$ cat config.mk
export PLATFORM = asap7
export DESIGN_NAME = road_sequencer
export DESIGN_NICKNAME = d
export VERILOG_FILES = /design/src/rtl/road_sequencer.sv
export SDC_FILE = /design/constraint.sdc
export NUM_CORES = 1
export LEC_CHECK = 0
export ABC_CLOCK_PERIOD_IN_PS = 1790
export BUFFER_PORTS_ARGS = -buffer_cell BUFx2_ASAP7_75t_R
export CAP_MARGIN = 20
export CELL_PAD_IN_SITES_DETAIL_PLACEMENT = 1
export CELL_PAD_IN_SITES_GLOBAL_PLACEMENT = 1
export CORE_MARGIN = 1
export CORE_UTILIZATION = 25
export CORNER = WC
export CTS_BUF_LIST = BUFx4_ASAP7_75t_R BUFx8_ASAP7_75t_R
export DETAILED_ROUTE_END_ITERATION = 12
export PLACE_DENSITY_LB_ADDON = 0.3
export SLEW_MARGIN = 20
export SYNTH_ARGS = -nofsm -noshare
export SYNTH_HDL_FRONTEND = slang
export SYNTH_SLANG_ARGS = --single-unit
$ cat constraint.sdc
# times in ps, capacitances in fF
create_clock -name clk -period 1790 [get_ports clk]
set_input_delay 179 -clock clk [delete_from_list [all_inputs] [get_ports clk]]
set_output_delay 179 -clock clk [all_outputs]
set_load 2 [all_outputs]
$ cat src/rtl/road_sequencer.sv
// road_sequencer: curvature-script / difficulty / crash-respawn scheduler for
// the scrolling-road renderer. Issues one new row-0 road centre per row_tick
// while in PLAY, freezes for a fixed number of rows after a crash, then
// respawns with a one-cycle clear_road pulse.
// Optional feature macro: HIGH_SCORE_EN adds best_rows (longest run in rows).
module road_sequencer #(
   parameter int SCRIPT_LEN = 4,
   parameter int XCENTER    = 464,
   parameter int ROAD_HALF  = 50,
   parameter int SCREEN_MAX = 639,
   parameter int LEVEL_ROWS = 56,
   parameter int MAX_LEVEL  = 8,
   parameter int CRASH_ROWS = 120
) (
   input  logic        clk,
   input  logic        rst_n,
   input  logic        row_tick,
   input  logic        crash,
   input  logic        start,
   output logic        row_valid,
   output logic [9:0]  center_x,
   output logic [9:0]  left_x,
   output logic [9:0]  right_x,
   output logic [3:0]  level,
   output logic [1:0]  state,
   output logic        clear_road
`ifdef HIGH_SCORE_EN
   ,
   output logic [15:0] best_rows
`endif
);

   localparam int PW = (SCRIPT_LEN > 1) ? $clog2(SCRIPT_LEN) : 1;
   localparam int DW = (LEVEL_ROWS > 1) ? $clog2(LEVEL_ROWS) : 1;
   localparam int CW = (CRASH_ROWS > 1) ? $clog2(CRASH_ROWS) : 1;

   typedef enum logic [1:0] {
      S_IDLE    = 2'b00,
      S_PLAY    = 2'b01,
      S_CRASH   = 2'b10,
      S_RESPAWN = 2'b11
   } state_t;

   state_t              state_q, state_d;
   logic                do_row, crash_done;
   logic [PW-1:0]       ptr_q;
   logic [4:0]          rows_left_q;
   logic signed [5:0]   delta_q;
   logic [DW-1:0]       dist_q;
   logic [CW-1:0]       crash_cnt_q;
   logic [9:0]          center_q;
   logic [3:0]          level_q;

   // script entry lookup, delta scaling and edge-limit check
   logic signed [5:0]   base;
   logic [4:0]          entry_rows;
   logic signed [7:0]   raw;
   logic signed [5:0]   delta_new, delta_use;
   logic [10:0]         sum;
   logic                fits;

   // fixed curvature table {delta, rows}
   always_comb begin
      base       = 6'sd0;
      entry_rows = 5'd10;
      case (ptr_q)
         PW'(0): begin base = 6'sd0;  entry_rows = 5'd10; end
         PW'(1): begin base = 6'sd6;  entry_rows = 5'd18; end
         PW'(2): begin base = 6'sd0;  entry_rows = 5'd10; end
         PW'(3): begin base = -6'sd6; entry_rows = 5'd18; end
         default: begin base = 6'sd0; entry_rows = 5'd10; end
      endcase
   end

   // bend strength grows with level in the bend's own direction, capped at +/-31
   always_comb begin
      raw = 8'sd0;
      if (base[5])
         raw = {{2{base[5]}}, base} - $signed({4'b0, level_q});
      else if (base != 6'sd0)
         raw = {{2{base[5]}}, base} + $signed({4'b0, level_q});
      if (raw > 8'sd31)
         delta_new = 6'sd31;
      else if (raw < -8'sd31)
         delta_new = -6'sd31;
      else
         delta_new = raw[5:0];
      delta_use = (rows_left_q == 5'd0) ? delta_new : delta_q;
      // negative results wrap to large unsigned values and fail the upper bound
      sum  = {1'b0, center_q} + {{5{delta_use[5]}}, delta_use};
      fits = (sum >= 11'(ROAD_HALF)) && (sum <= 11'(SCREEN_MAX - ROAD_HALF));
   end

   // next-state and per-cycle strobes; crash beats a same-cycle row_tick
   always_comb begin
      state_d    = state_q;
      do_row     = 1'b0;
      crash_done = 1'b0;
      case (state_q)
         S_IDLE:    if (start) state_d = S_PLAY;
         S_PLAY: begin
            if (crash)         state_d = S_CRASH;
            else if (row_tick) do_row  = 1'b1;
         end
         S_CRASH: begin
            if (row_tick && crash_cnt_q == CW'(CRASH_ROWS - 1)) begin
               crash_done = 1'b1;
               state_d    = S_RESPAWN;
            end
         end
         S_RESPAWN: state_d = S_IDLE;
         default:   state_d = S_IDLE;
      endcase
   end

   // state, road position, script progress and level registers
   always_ff @(posedge clk) begin
      if (!rst_n) begin
         state_q     <= S_IDLE;
         row_valid   <= 1'b0;
         center_q    <= 10'(XCENTER);
         level_q     <= 4'd1;
         ptr_q       <= '0;
         rows_left_q <= '0;
         delta_q     <= '0;
         dist_q      <= '0;
         crash_cnt_q <= '0;
      end else begin
         state_q   <= state_d;
         row_valid <= do_row;
         if (do_row) begin
            if (rows_left_q == 5'd0) begin
               delta_q     <= delta_new;
               rows_left_q <= entry_rows;
               ptr_q       <= (ptr_q == PW'(SCRIPT_LEN - 1)) ? '0 : ptr_q + 1'b1;
            end else begin
               rows_left_q <= rows_left_q - 5'd1;
            end
            if (fits) center_q <= sum[9:0];
            if (dist_q == DW'(LEVEL_ROWS - 1)) begin
               dist_q <= '0;
               if (level_q != 4'(MAX_LEVEL)) level_q <= level_q + 4'd1;
            end else begin
               dist_q <= dist_q + 1'b1;
            end
         end
         if (state_q == S_PLAY && crash)
            crash_cnt_q <= '0;
         else if (state_q == S_CRASH && row_tick)
            crash_cnt_q <= crash_done ? '0 : crash_cnt_q + 1'b1;
         // respawn values are visible during the clear_road cycle
         if (crash_done) begin
            center_q    <= 10'(XCENTER);
            level_q     <= 4'd1;
            ptr_q       <= '0;
            rows_left_q <= '0;
            delta_q     <= '0;
            dist_q      <= '0;
         end
      end
   end

`ifdef HIGH_SCORE_EN
   logic [15:0] run_q;

   // run length in PLAY rows; folded into best on entry to RESPAWN
   always_ff @(posedge clk) begin
      if (!rst_n) begin
         run_q     <= '0;
         best_rows <= '0;
      end else if (crash_done) begin
         run_q <= '0;
         if (run_q > best_rows) best_rows <= run_q;
      end else if (do_row && run_q != 16'hFFFF) begin
         run_q <= run_q + 16'd1;
      end
   end
`endif

   assign center_x   = center_q;
   assign left_x     = center_q - 10'(ROAD_HALF);
   assign right_x    = center_q + 10'(ROAD_HALF);
   assign level      = level_q;
   assign state      = state_q;
   assign clear_road = (state_q == S_RESPAWN);

endmodule

==> impl_metrics.ini, run 1 <==
[status]
status = completed

[power_and_ir_drop]
power.switching_uw = 14.25
p_clk_share_pct = 26.2
switching_share_pct = 30.30
seq_power_share_pct = 50.4
ir_drop_mv = 0.3164
p_leak_uw = 0.7328
combPwrFrac_pct = 23.4
p_int_uw = 32.06
p_per_area_nw_per_um2 = 868.4

[clocking]
htree_levels = 2
cts_made_buffers = 5
cts.path.max_buffers = 2
cts_resized = 0
cts.sinks = 43
cts_root_buffer = BUFx4
tritoncts = built
cts_setup_buffers = 0
clk-insertion-delay-late_ps = 86
clkTransAtPathRegs_ps = 41
hold_buffers = 0

[drt]
vias = 3455
vias_per_cell = 6.619
drtPass1Iterations = 4
drtIter0Drc = 55
wl_per_cell_microns = 2.048
remaining_drc_errors = 0
routed_wl_microns = 1069
drtAntennaViolNets = 0

[yosys]
synth.distinct_cells = 40
yosys_warnings = 1
syn_area_per_cell_sq_um = 0.1254
synth_top_cell_by_area = DFFHQNx1
syn_inst = 399
synth_area_leaders = DFFHQNx1 (25%), XNOR2x2 (7.7%), AND3x1 (5.9%)
synth_xor_area_share_pct = 9.647
ys_top_cells_by_count = DFFHQNx1 (43), AND3x1 (34), INVx1 (34)
synth_comb_area_leader = simple AND/OR/NAND/NOR gates
synthArstFlopShare_pct = 0
synth_top_cell_area_share_pct = 25.07
seq_area_frac_synth_pct = 25.07
synth_ff_type = DFFHQNx1
yosys.area_share.simple_pct = 30.72
ys_ff_latch = 43
syn_nets = 406
synth.most_common_cell = DFFHQNx1
synth_fa_ha_area_share_pct = 0.8161
synth_compound_area_share_pct = 25.42
netlist_area_sq_um = 50.02

[worst_setup_path]
cpPeakStageDelay_ps = 144
cp.arrival_ps = 1127
path_buf_inv = 2
cp-start-kind = flip-flop
worstSetupEndpointType = flip-flop
slowest_stage = DFFHQNx1
cp.required_ps = 1877
critical_path.cell_chain = INVx1 -> AND2x2 -> FAx1 -> INVx1 -> AO31x2 -> AO221x1 -> AND4x1 -> AOI221x1 -> OAI22x1 -> XNOR2x2 -> OR4x1 -> OA211x2 -> OR2x2 -> OA211x2
critPathTopFamily = compound AO/OA/AOI/OAI gates
criticalPathCategory = flip-flop to flip-flop
crit_path_max_fanout = 16

[grt]
grt_overflow = 0
grt_pass1_wl_microns = 1726
grt_use_total_pct = 5.108
grt_pass1_vias = 3470
grt_max_degree = 22

[cells_and_area]
finalNetCount = 425
drive_gt1_share_pct = 38.76
syn2layout_area_growth_pct = 8.277
n_antenna_cell = 0
fin_util_pct = 27.37

[timing]
setup_ws_ps = 749.9
fin_skew_ps = 6.561
hold_viol = 0
setup-violations-final = 0
rsz0062_at_grt = false
holdWs_ps = 97.28
tns_ps = 0
max_slew.worst_pin.slew_ps = 166.8
max_freq_mhz = 961.5
max_slew_margin_pct = 47.86
finalCritPeriodShare_pct = 58.10
drv_slew = 0
min_period_ps = 1040

[placement]
gp_congestion = 0.5551
pre_cts_slack_ps = 752.8
dpl.hpwl_microns = 847.8
io_buffers = 42

[floorplanning]
dieWidth_microns = 16.15
ios = 43
die_area_sq_um = 260.7
die-height_microns = 16.15
row_count = 52
core_area_sq_um = 197.9
start_util_pct = 25.28

[flow_run]
maxCapViolations = 0

[min_path]
hold_class = flip-flop to flip-flop
layer usage:
| layer | GRT usage, % | wire length [microns] | share of wire [%] | up-vias |
|---|---|---|---|---|
| M1 | - | - | - | 1422 |
| M2 | 11.01 | 438 | 41 | 1889 |
| M3 | 11.01 | 550 | 51 | 114 |
| M4 | 1.530 | 58 | 5.4 | 30 |
| M5 | 1.044 | 21 | 2.0 | 0 |
| M6 | 0 | 0 | 0 | 0 |
| M7 | 0 | 0 | 0 | - |
cell usage in the layout (no fill, tap or decap), types with 4 or more instances in the layout:
master	Yosys	layout
OA31x2	6	6
AO21x1	14	14
AND2x2	26	26
NOR2x1	17	17
BUFx4	0	5
AOI211x1	6	6
OA21x2	16	16
INVx1	34	34
OAI21x1	9	9
OA211x2	10	10
OR3x1	21	21
AND4x1	7	7
XNOR2x2	24	24
BUFx2	20	42
AOI21x1	7	7
OR4x1	9	9
OR2x2	16	16
DFFHQNx1	43	43
AO31x2	4	4
NAND2x1	26	26
AO221x1	8	8
XOR2x2	5	5
AO32x1	4	4
AND3x1	34	34
sequential cells by signal (all words and copies together) (netlist names):
signal       count
ptr_q            2
state            2
dist_q           6
row_valid        1
center_x        10
rows_left_q      5
level            4
delta_q          6
crash_cnt_q      7
worst min-delay path, stage by stage (launching register included):
cell	delay, ps
DFFHQNx1	84
NAND2x1	16
AND3x1	23
cell families (layout without fill, tap and decap cells):
kind of cell	count (synthesis)	in the layout
compound gates	94	94
xor+xnor	30	30
fa+ha+maj	2	2
buf+inv	65	84
flops	43	43
simple gates	165	165
worst paths after layout:
path                            slack (ps)      start     endpoint  cells past startpoint
worst max register to register         750   ptr_q[0]  center_x[3]                     14
worst min register to register          97  dist_q[1]    dist_q[1]                      2
worst min-delay path                    97  dist_q[1]    dist_q[1]                      2
worst max-delay path                   750   ptr_q[0]  center_x[3]                     14
metrics by stage:
| step | power (uW) | std cells | instance area [sq um] |
|---|---|---|---|
| global route | 48.80 | 522 | 54.16 |
| detailed placement | 35.74 | 515 | 53.49 |
| finish | 47.04 | 522 | 54.16 |
| CTS | 47.74 | 522 | 54.16 |
| global placement | 35.67 | 515 | 53.49 |
| floorplan | 34.32 | 399 | 50.02 |
power groups by stage:
stage	clock network [uW]	logic, uW	registers, uW
2_1_floorplan	0	9.99	24.3
3_3_place_gp	0	11.0	24.6
3_5_place_dp	0	11.1	24.7
4_1_cts	13.0	11.1	23.7
5_1_grt	13.5	11.6	23.7
6_report	12.3	11.0	23.7
layout make-up:
cell class                 instances  area, sq um
clock buffer                       5       0.5103
clock inverter                     2       0.1604
fill                            1059        143.7
inverter                          35        1.545
multi-input combinational        291        33.32
sequential                        43        12.54
tap                              104        3.033
timing repair buffer              42        3.062
Power figures use the tool's default switching activity.
==> inputs of run 2 (changes only) <==
Settings changed: ABC_AREA from default to 1, ABC_CLOCK_PERIOD_IN_PS 1790 to 851.
Clock period 1790 ps to 851 ps, I/O delays scaled along.
==> impl_metrics.ini, run 2 <==
[grt]
grt_pass1_wl_microns = 1688
grt_pass1_vias = 3502
grt_max_degree = 17
grt_overflow = 0
grt_use_total_pct = 4.936

[drt]
dr.max_layer_used = M5
drtPass1Iterations = 2
vias = 3481
remaining_drc_errors = 0
vias_per_cell = 6.096
dr_wl_m3_microns = 513
drtAntennaViolNets = 0
wl_per_cell_microns = 1.825
wl_m2_microns = 462
routed_wl_microns = 1042
wl_m4_microns = 38
drtIter0Drc = 39

[worst_setup_path]
slowest_stage = DFFHQNx2
cp-start-kind = flip-flop
crit_path_max_fanout = 10
worstSetupEndpointType = flip-flop
reg2regPathDepth = 16
cpPeakStageDelay_ps = 135
cp.arrival_ps = 853
cp.required_ps = 912
worstReg2RegStart = ptr_q[0]
path_buf_inv = 0
regToRegEndpoint = center_x[4]
critPathTopFamily = simple AND/OR/NAND/NOR gates
critical_path.cell_chain = NOR2x2 -> FAx1 -> NOR2x1 -> NOR2x1 -> OAI21x1 -> NAND3x1 -> OAI21x1 -> NAND3x1 -> AOI21x1 -> AOI21x1 -> XNOR2x2 -> NAND2x1 -> OAI21x1 -> NOR2x2 -> AOI21x1 -> NAND2x1
criticalPathCategory = flip-flop to flip-flop
r2r_setup_slack_ps = 59

[min_path]
worstHoldEndpoint = row_valid
hold_depth = 2
hold_start = rst_n
hold_class = input pin to flip-flop

[yosys]
yosys.area_share.simple_pct = 30.42
ys_top_cells_by_count = INVx1 (64), NAND2x1 (46), DFFHQNx1 (43)
seq_area_frac_synth_pct = 25.13
synth_fa_ha_area_share_pct = 1.081
synthArstFlopShare_pct = 0
synth_compound_area_share_pct = 22.00
synth_area_leaders = DFFHQNx1 (25%), XOR2x2 (9.6%), NAND2x1 (8.1%)
synth.most_common_cell = INVx1
synth_xor_area_share_pct = 11.34
syn_nets = 439
ys_ff_latch = 43
synth_top_cell_area_share_pct = 25.13
synth_comb_area_leader = simple AND/OR/NAND/NOR gates
synth_top_cell_by_area = DFFHQNx1
netlist_area_sq_um = 49.89
synth.distinct_cells = 33
syn_inst = 432
synth_ff_type = DFFHQNx1
yosys_warnings = 1
syn_area_per_cell_sq_um = 0.1155

[timing]
max_slew_margin_pct = 37.51
max_slew.worst_pin.slew_ps = 200.0
hold_viol = 0
min_period_ps = 792.5
drv_slew = 0
setup_ws_ps = 58.51
tns_ps = 0
setup-violations-final = 0
finalCritPeriodShare_pct = 93.12
rsz0062_at_grt = false
max_freq_mhz = 1262
fin_skew_ps = 6.418

[placement]
dpl.hpwl_microns = 868
pre_cts_slack_ps = 37.98
place_area_sq_um = 54.72
io_buffers = 42
dp.cells = 563
gp_congestion = 0.5375

[cells_and_area]
finalNetCount = 473
fillers = 1100
final_cell_area_sq_um = 55.49
final_cell_count_no_fill = 571
largest_reg_flops = 10
fin_util_pct = 28.04
drive_gt1_share_pct = 29.98
seq_area_sq_um = 12.55
final_common_cell = INVx1
multi_input_area_sq_um = 32.35
syn2layout_area_growth_pct = 11.22
n_antenna_cell = 0
final_cell_mix = INVx1 (64), BUFx2 (50), NAND2x1 (46)

[flow_run]
maxCapViolations = 0

[power_and_ir_drop]
ir_drop_mv = 0.5730
p_leak_uw = 0.7331
p_per_area_nw_per_um2 = 2047

[clocking]
tritoncts = built
cts_root_buffer = BUFx4
clkTransAtPathRegs_ps = 40
htree_levels = 2
cts.path.max_buffers = 2
clk-insertion-delay-late_ps = 84
cts_made_buffers = 5
cts_setup_buffers = 0
cts.sinks = 43

[floorplanning]
die-height_microns = 16.13
ios = 43
start_util_pct = 25.21
row_count = 52
core_area_sq_um = 197.9
dieWidth_microns = 16.13
die_area_sq_um = 260.0

[status]
status = completed
run 2: changes by cell type after synthesis, sizes merged, moves of 15 or more:
cell | before | now
INV | 35 | 70
XOR2 | 5 | 33
NAND2 | 26 | 50
XNOR2 | 25 | 2
OR2 | 16 | 1
AOI21 | 7 | 32
OAI21 | 9 | 24
OR3 | 21 | 6
NOR2 | 17 | 42
run 2: report_power, final:
| part | internal [uW] | switching, uW | leakage (uW) |
|---|---|---|---|
| sequential | 48.8 | 1.82 | 0.114 |
| combinational | 14.6 | 20.9 | 0.607 |
| clock | 10.7 | 16.0 | 0.0120 |
| total | 74.2 | 38.7 | 0.733 |
run 2: cell type report:
class	count	area share (%)
Multi-Input combinational cell	296	58.30
Timing Repair Buffer	50	6.569
Clock inverter	2	0.2627
Sequential cell	43	22.62
Tap cell	104	5.465
Inverter	70	5.675
Clock buffer	6	1.104
run 2: worst max path at each step:
stage,start,to,slack [ps],cells past startpoint
2_1_floorplan,level[2],center_x[9],86,17
3_3_place_gp,ptr_q[0],center_x[2],54,17
3_5_place_dp,ptr_q[0],center_x[5],38,18
4_1_cts,ptr_q[0],center_x[5],31,18
5_1_grt,ptr_q[0],center_x[4],16,16
6_report,ptr_q[0],center_x[4],59,16
run 2: per-layer routing:
layer / up-vias / GRT usage [%]
M6: 0 / 0
M7: - / 0
M5: 0 / 1.324
M1: 1431 / -
M2: 1928 / 11.43
M4: 35 / 1.095
M3: 87 / 10.03
run 2: timing repair:
item                                    4_1_cts  5_1_grt
endpoints found under the setup margin        0        1
hold buffers                                  0        0
endpoints found under the hold margin         0        0
resized for setup                             0        1
run 2: kinds of logic (layout without fill, tap and decap cells):
group	Yosys count	in the layout
AND/OR/NAND/NOR	158	158
XOR/XNOR	35	35
adder cells (fa/ha/maj)	3	3
buffers and inverters	93	128
AO/OA/AOI/OAI	100	100
flip-flops	43	43
run 2: metrics by stage:
step	power, uW	hold WS, ps
6_report	113.6	31.20
5_1_grt	117.9	27.06
4_1_cts	115.0	28.23
3_5_place_dp	89.19	89.70
3_3_place_gp	89.10	87.25
2_1_floorplan	83.21	84.28
==> inputs of run 3 (changes only) <==
Settings changed: GPL_TIMING_DRIVEN from default to 0.
==> impl_metrics.ini, run 3 (synthesis gave the netlist of run 2 again) <==
[placement]
pre_cts_slack_ps = 24.93
dpl.hpwl_microns = 878.7
gp_congestion = 0.5687
place_area_sq_um = 55.99
io_buffers = 42

[clocking]
cts_made_buffers = 5
cts.path.max_buffers = 2
htree_levels = 2
hold_buffers = 0
clk-insertion-delay-late_ps = 86
cts.sinks = 43
clkTransAtPathRegs_ps = 42
cts_root_buffer = BUFx4
tritoncts = built

[timing]
rsz0062_at_grt = false
max_freq_mhz = 1268
setup_ws_ps = 62.25
drv_slew = 0
max_slew.worst_pin.slew_ps = 113.7
min_period_ps = 788.7
max_slew_margin_pct = 64.47
fin_skew_ps = 6.446
tns_ps = 0
setup-violations-final = 0
finalCritPeriodShare_pct = 92.68
hold_viol = 0

[worst_setup_path]
cpPeakStageDelay_ps = 86
cp-start-kind = flip-flop
cp.required_ps = 916
path_common_cell = NOR2x1
worstReg2RegStart = level[2]
critical_path.cell_chain = BUFx2 -> INVx1 -> FAx1 -> NOR2x1 -> NOR2x1 -> OAI21x1 -> NAND3x1 -> OAI21x1 -> NAND3x1 -> AOI21x1 -> AOI21x1 -> XNOR2x2 -> NAND2x1 -> OAI21x1 -> NOR2x2 -> BUFx6f -> NOR2x1 -> NOR2x1
cp.arrival_ps = 854
crit_path_max_fanout = 6
slowest_stage = FAx1
r2r_setup_slack_ps = 62
regToRegEndpoint = center_x[9]
criticalPathCategory = flip-flop to flip-flop
reg2regPathDepth = 18
worstSetupEndpointType = flip-flop

[grt]
grt_pass1_wl_microns = 1707
grt_use_total_pct = 5.051
grt_max_degree = 14
grt_overflow = 0
grt_pass1_vias = 3512

[cells_and_area]
fin_util_pct = 28.97
finalNetCount = 494
syn2layout_area_growth_pct = 14.90
largest_reg_flops = 10
fillers = 1132
seq_area_sq_um = 12.54
multi_input_area_sq_um = 32.35
final_cell_area_sq_um = 57.33
final_cell_mix = BUFx2 (65), INVx1 (64), NAND2x1 (46)
n_antenna_cell = 0
final_common_cell = BUFx2
drive_gt1_share_pct = 32.79

[drt]
remaining_drc_errors = 0
drtIter0Drc = 50
vias_per_cell = 5.986
drtAntennaViolNets = 0
wl_per_cell_microns = 1.792
vias = 3544
routed_wl_microns = 1061
drtPass1Iterations = 4

[min_path]
hold_class = input pin to flip-flop
hold_depth = 2
worstHoldEndpoint = row_valid
hold_start = rst_n

[floorplanning]
ios = 43
dieWidth_microns = 16.13
row_count = 52
start_util_pct = 25.21
die_area_sq_um = 260.0
die-height_microns = 16.13
core_area_sq_um = 197.9

[power_and_ir_drop]
p_int_uw = 74.76
p_per_area_nw_per_um2 = 2008
power.switching_uw = 39.59
combPwrFrac_pct = 32.7
p_clk_share_pct = 23.8
switching_share_pct = 34.39
p_leak_uw = 0.7881
seq_power_share_pct = 43.5
ir_drop_mv = 0.5040

[flow_run]
maxCapViolations = 0

[status]
status = completed
==> run 3: power by group through the flow <==
stage	registers, uW	clock network [uW]	logic, uW
2_1_floorplan	52.0	0	31.2
3_3_place_gp	52.1	0	37.3
3_5_place_dp	52.1	0	37.5
4_1_cts	50.1	28.2	37.6
5_1_grt	50.2	29.5	39.7
6_report	50.1	27.4	37.6
==> run 3: through the flow <==
step | power (uW) | hold WS, ps | std cells
2_1_floorplan | 83.21 | 84.28 | 432
3_3_place_gp | 89.39 | 87.23 | 578
3_5_place_dp | 89.61 | 89.19 | 578
4_1_cts | 115.9 | 26.10 | 586
5_1_grt | 119.4 | 24.73 | 592
6_report | 115.1 | 29.10 | 592
==> run 3: worst max-delay path by stage <==
stage / startpoint / end / slack (ps) / cells after the start
6_report: level[2] / center_x[9] / 62 / 18
4_1_cts: level[2] / center_x[9] / 16 / 17
5_1_grt: level[2] / center_x[6] / 23 / 18
2_1_floorplan: level[2] / center_x[9] / 86 / 17
3_5_place_dp: level[2] / center_x[9] / 25 / 17
3_3_place_gp: level[2] / center_x[9] / 28 / 17
==> run 3: per-layer routing <==
layer  GRT usage [%]  routed length (microns)
M7                 0                        0
M4             1.500                       44
M6                 0                        0
M2             11.34                      459
M3             10.20                      529
M5             1.464                       28
==> run 3: repair_timing <==
action                     4_1_cts  5_1_grt
setup buffers                    0        6
setup endpoints to repair        0       10
gates resized for setup          0        0
==> run 3: critical path, delay by kind of cell (launching register included) <==
| kind | cells | cell delay (ps) |
|---|---|---|
| compound gates | 5 | 182 |
| flops | 1 | 80 |
| fa+ha+maj | 1 | 86 |
| simple gates | 8 | 219 |
| xor+xnor | 1 | 69 |
| buf+inv | 3 | 124 |
==> run 3: final cells by class <==
cell class | count | area share [%]
Multi-Input combinational cell | 296 | 56.43
Sequential cell | 43 | 21.87
Timing Repair Buffer | 48 | 6.358
Inverter | 70 | 5.493
Tap cell | 104 | 5.290
Buffer | 23 | 3.230
Clock buffer | 6 | 1.068
Clock inverter | 2 | 0.2543
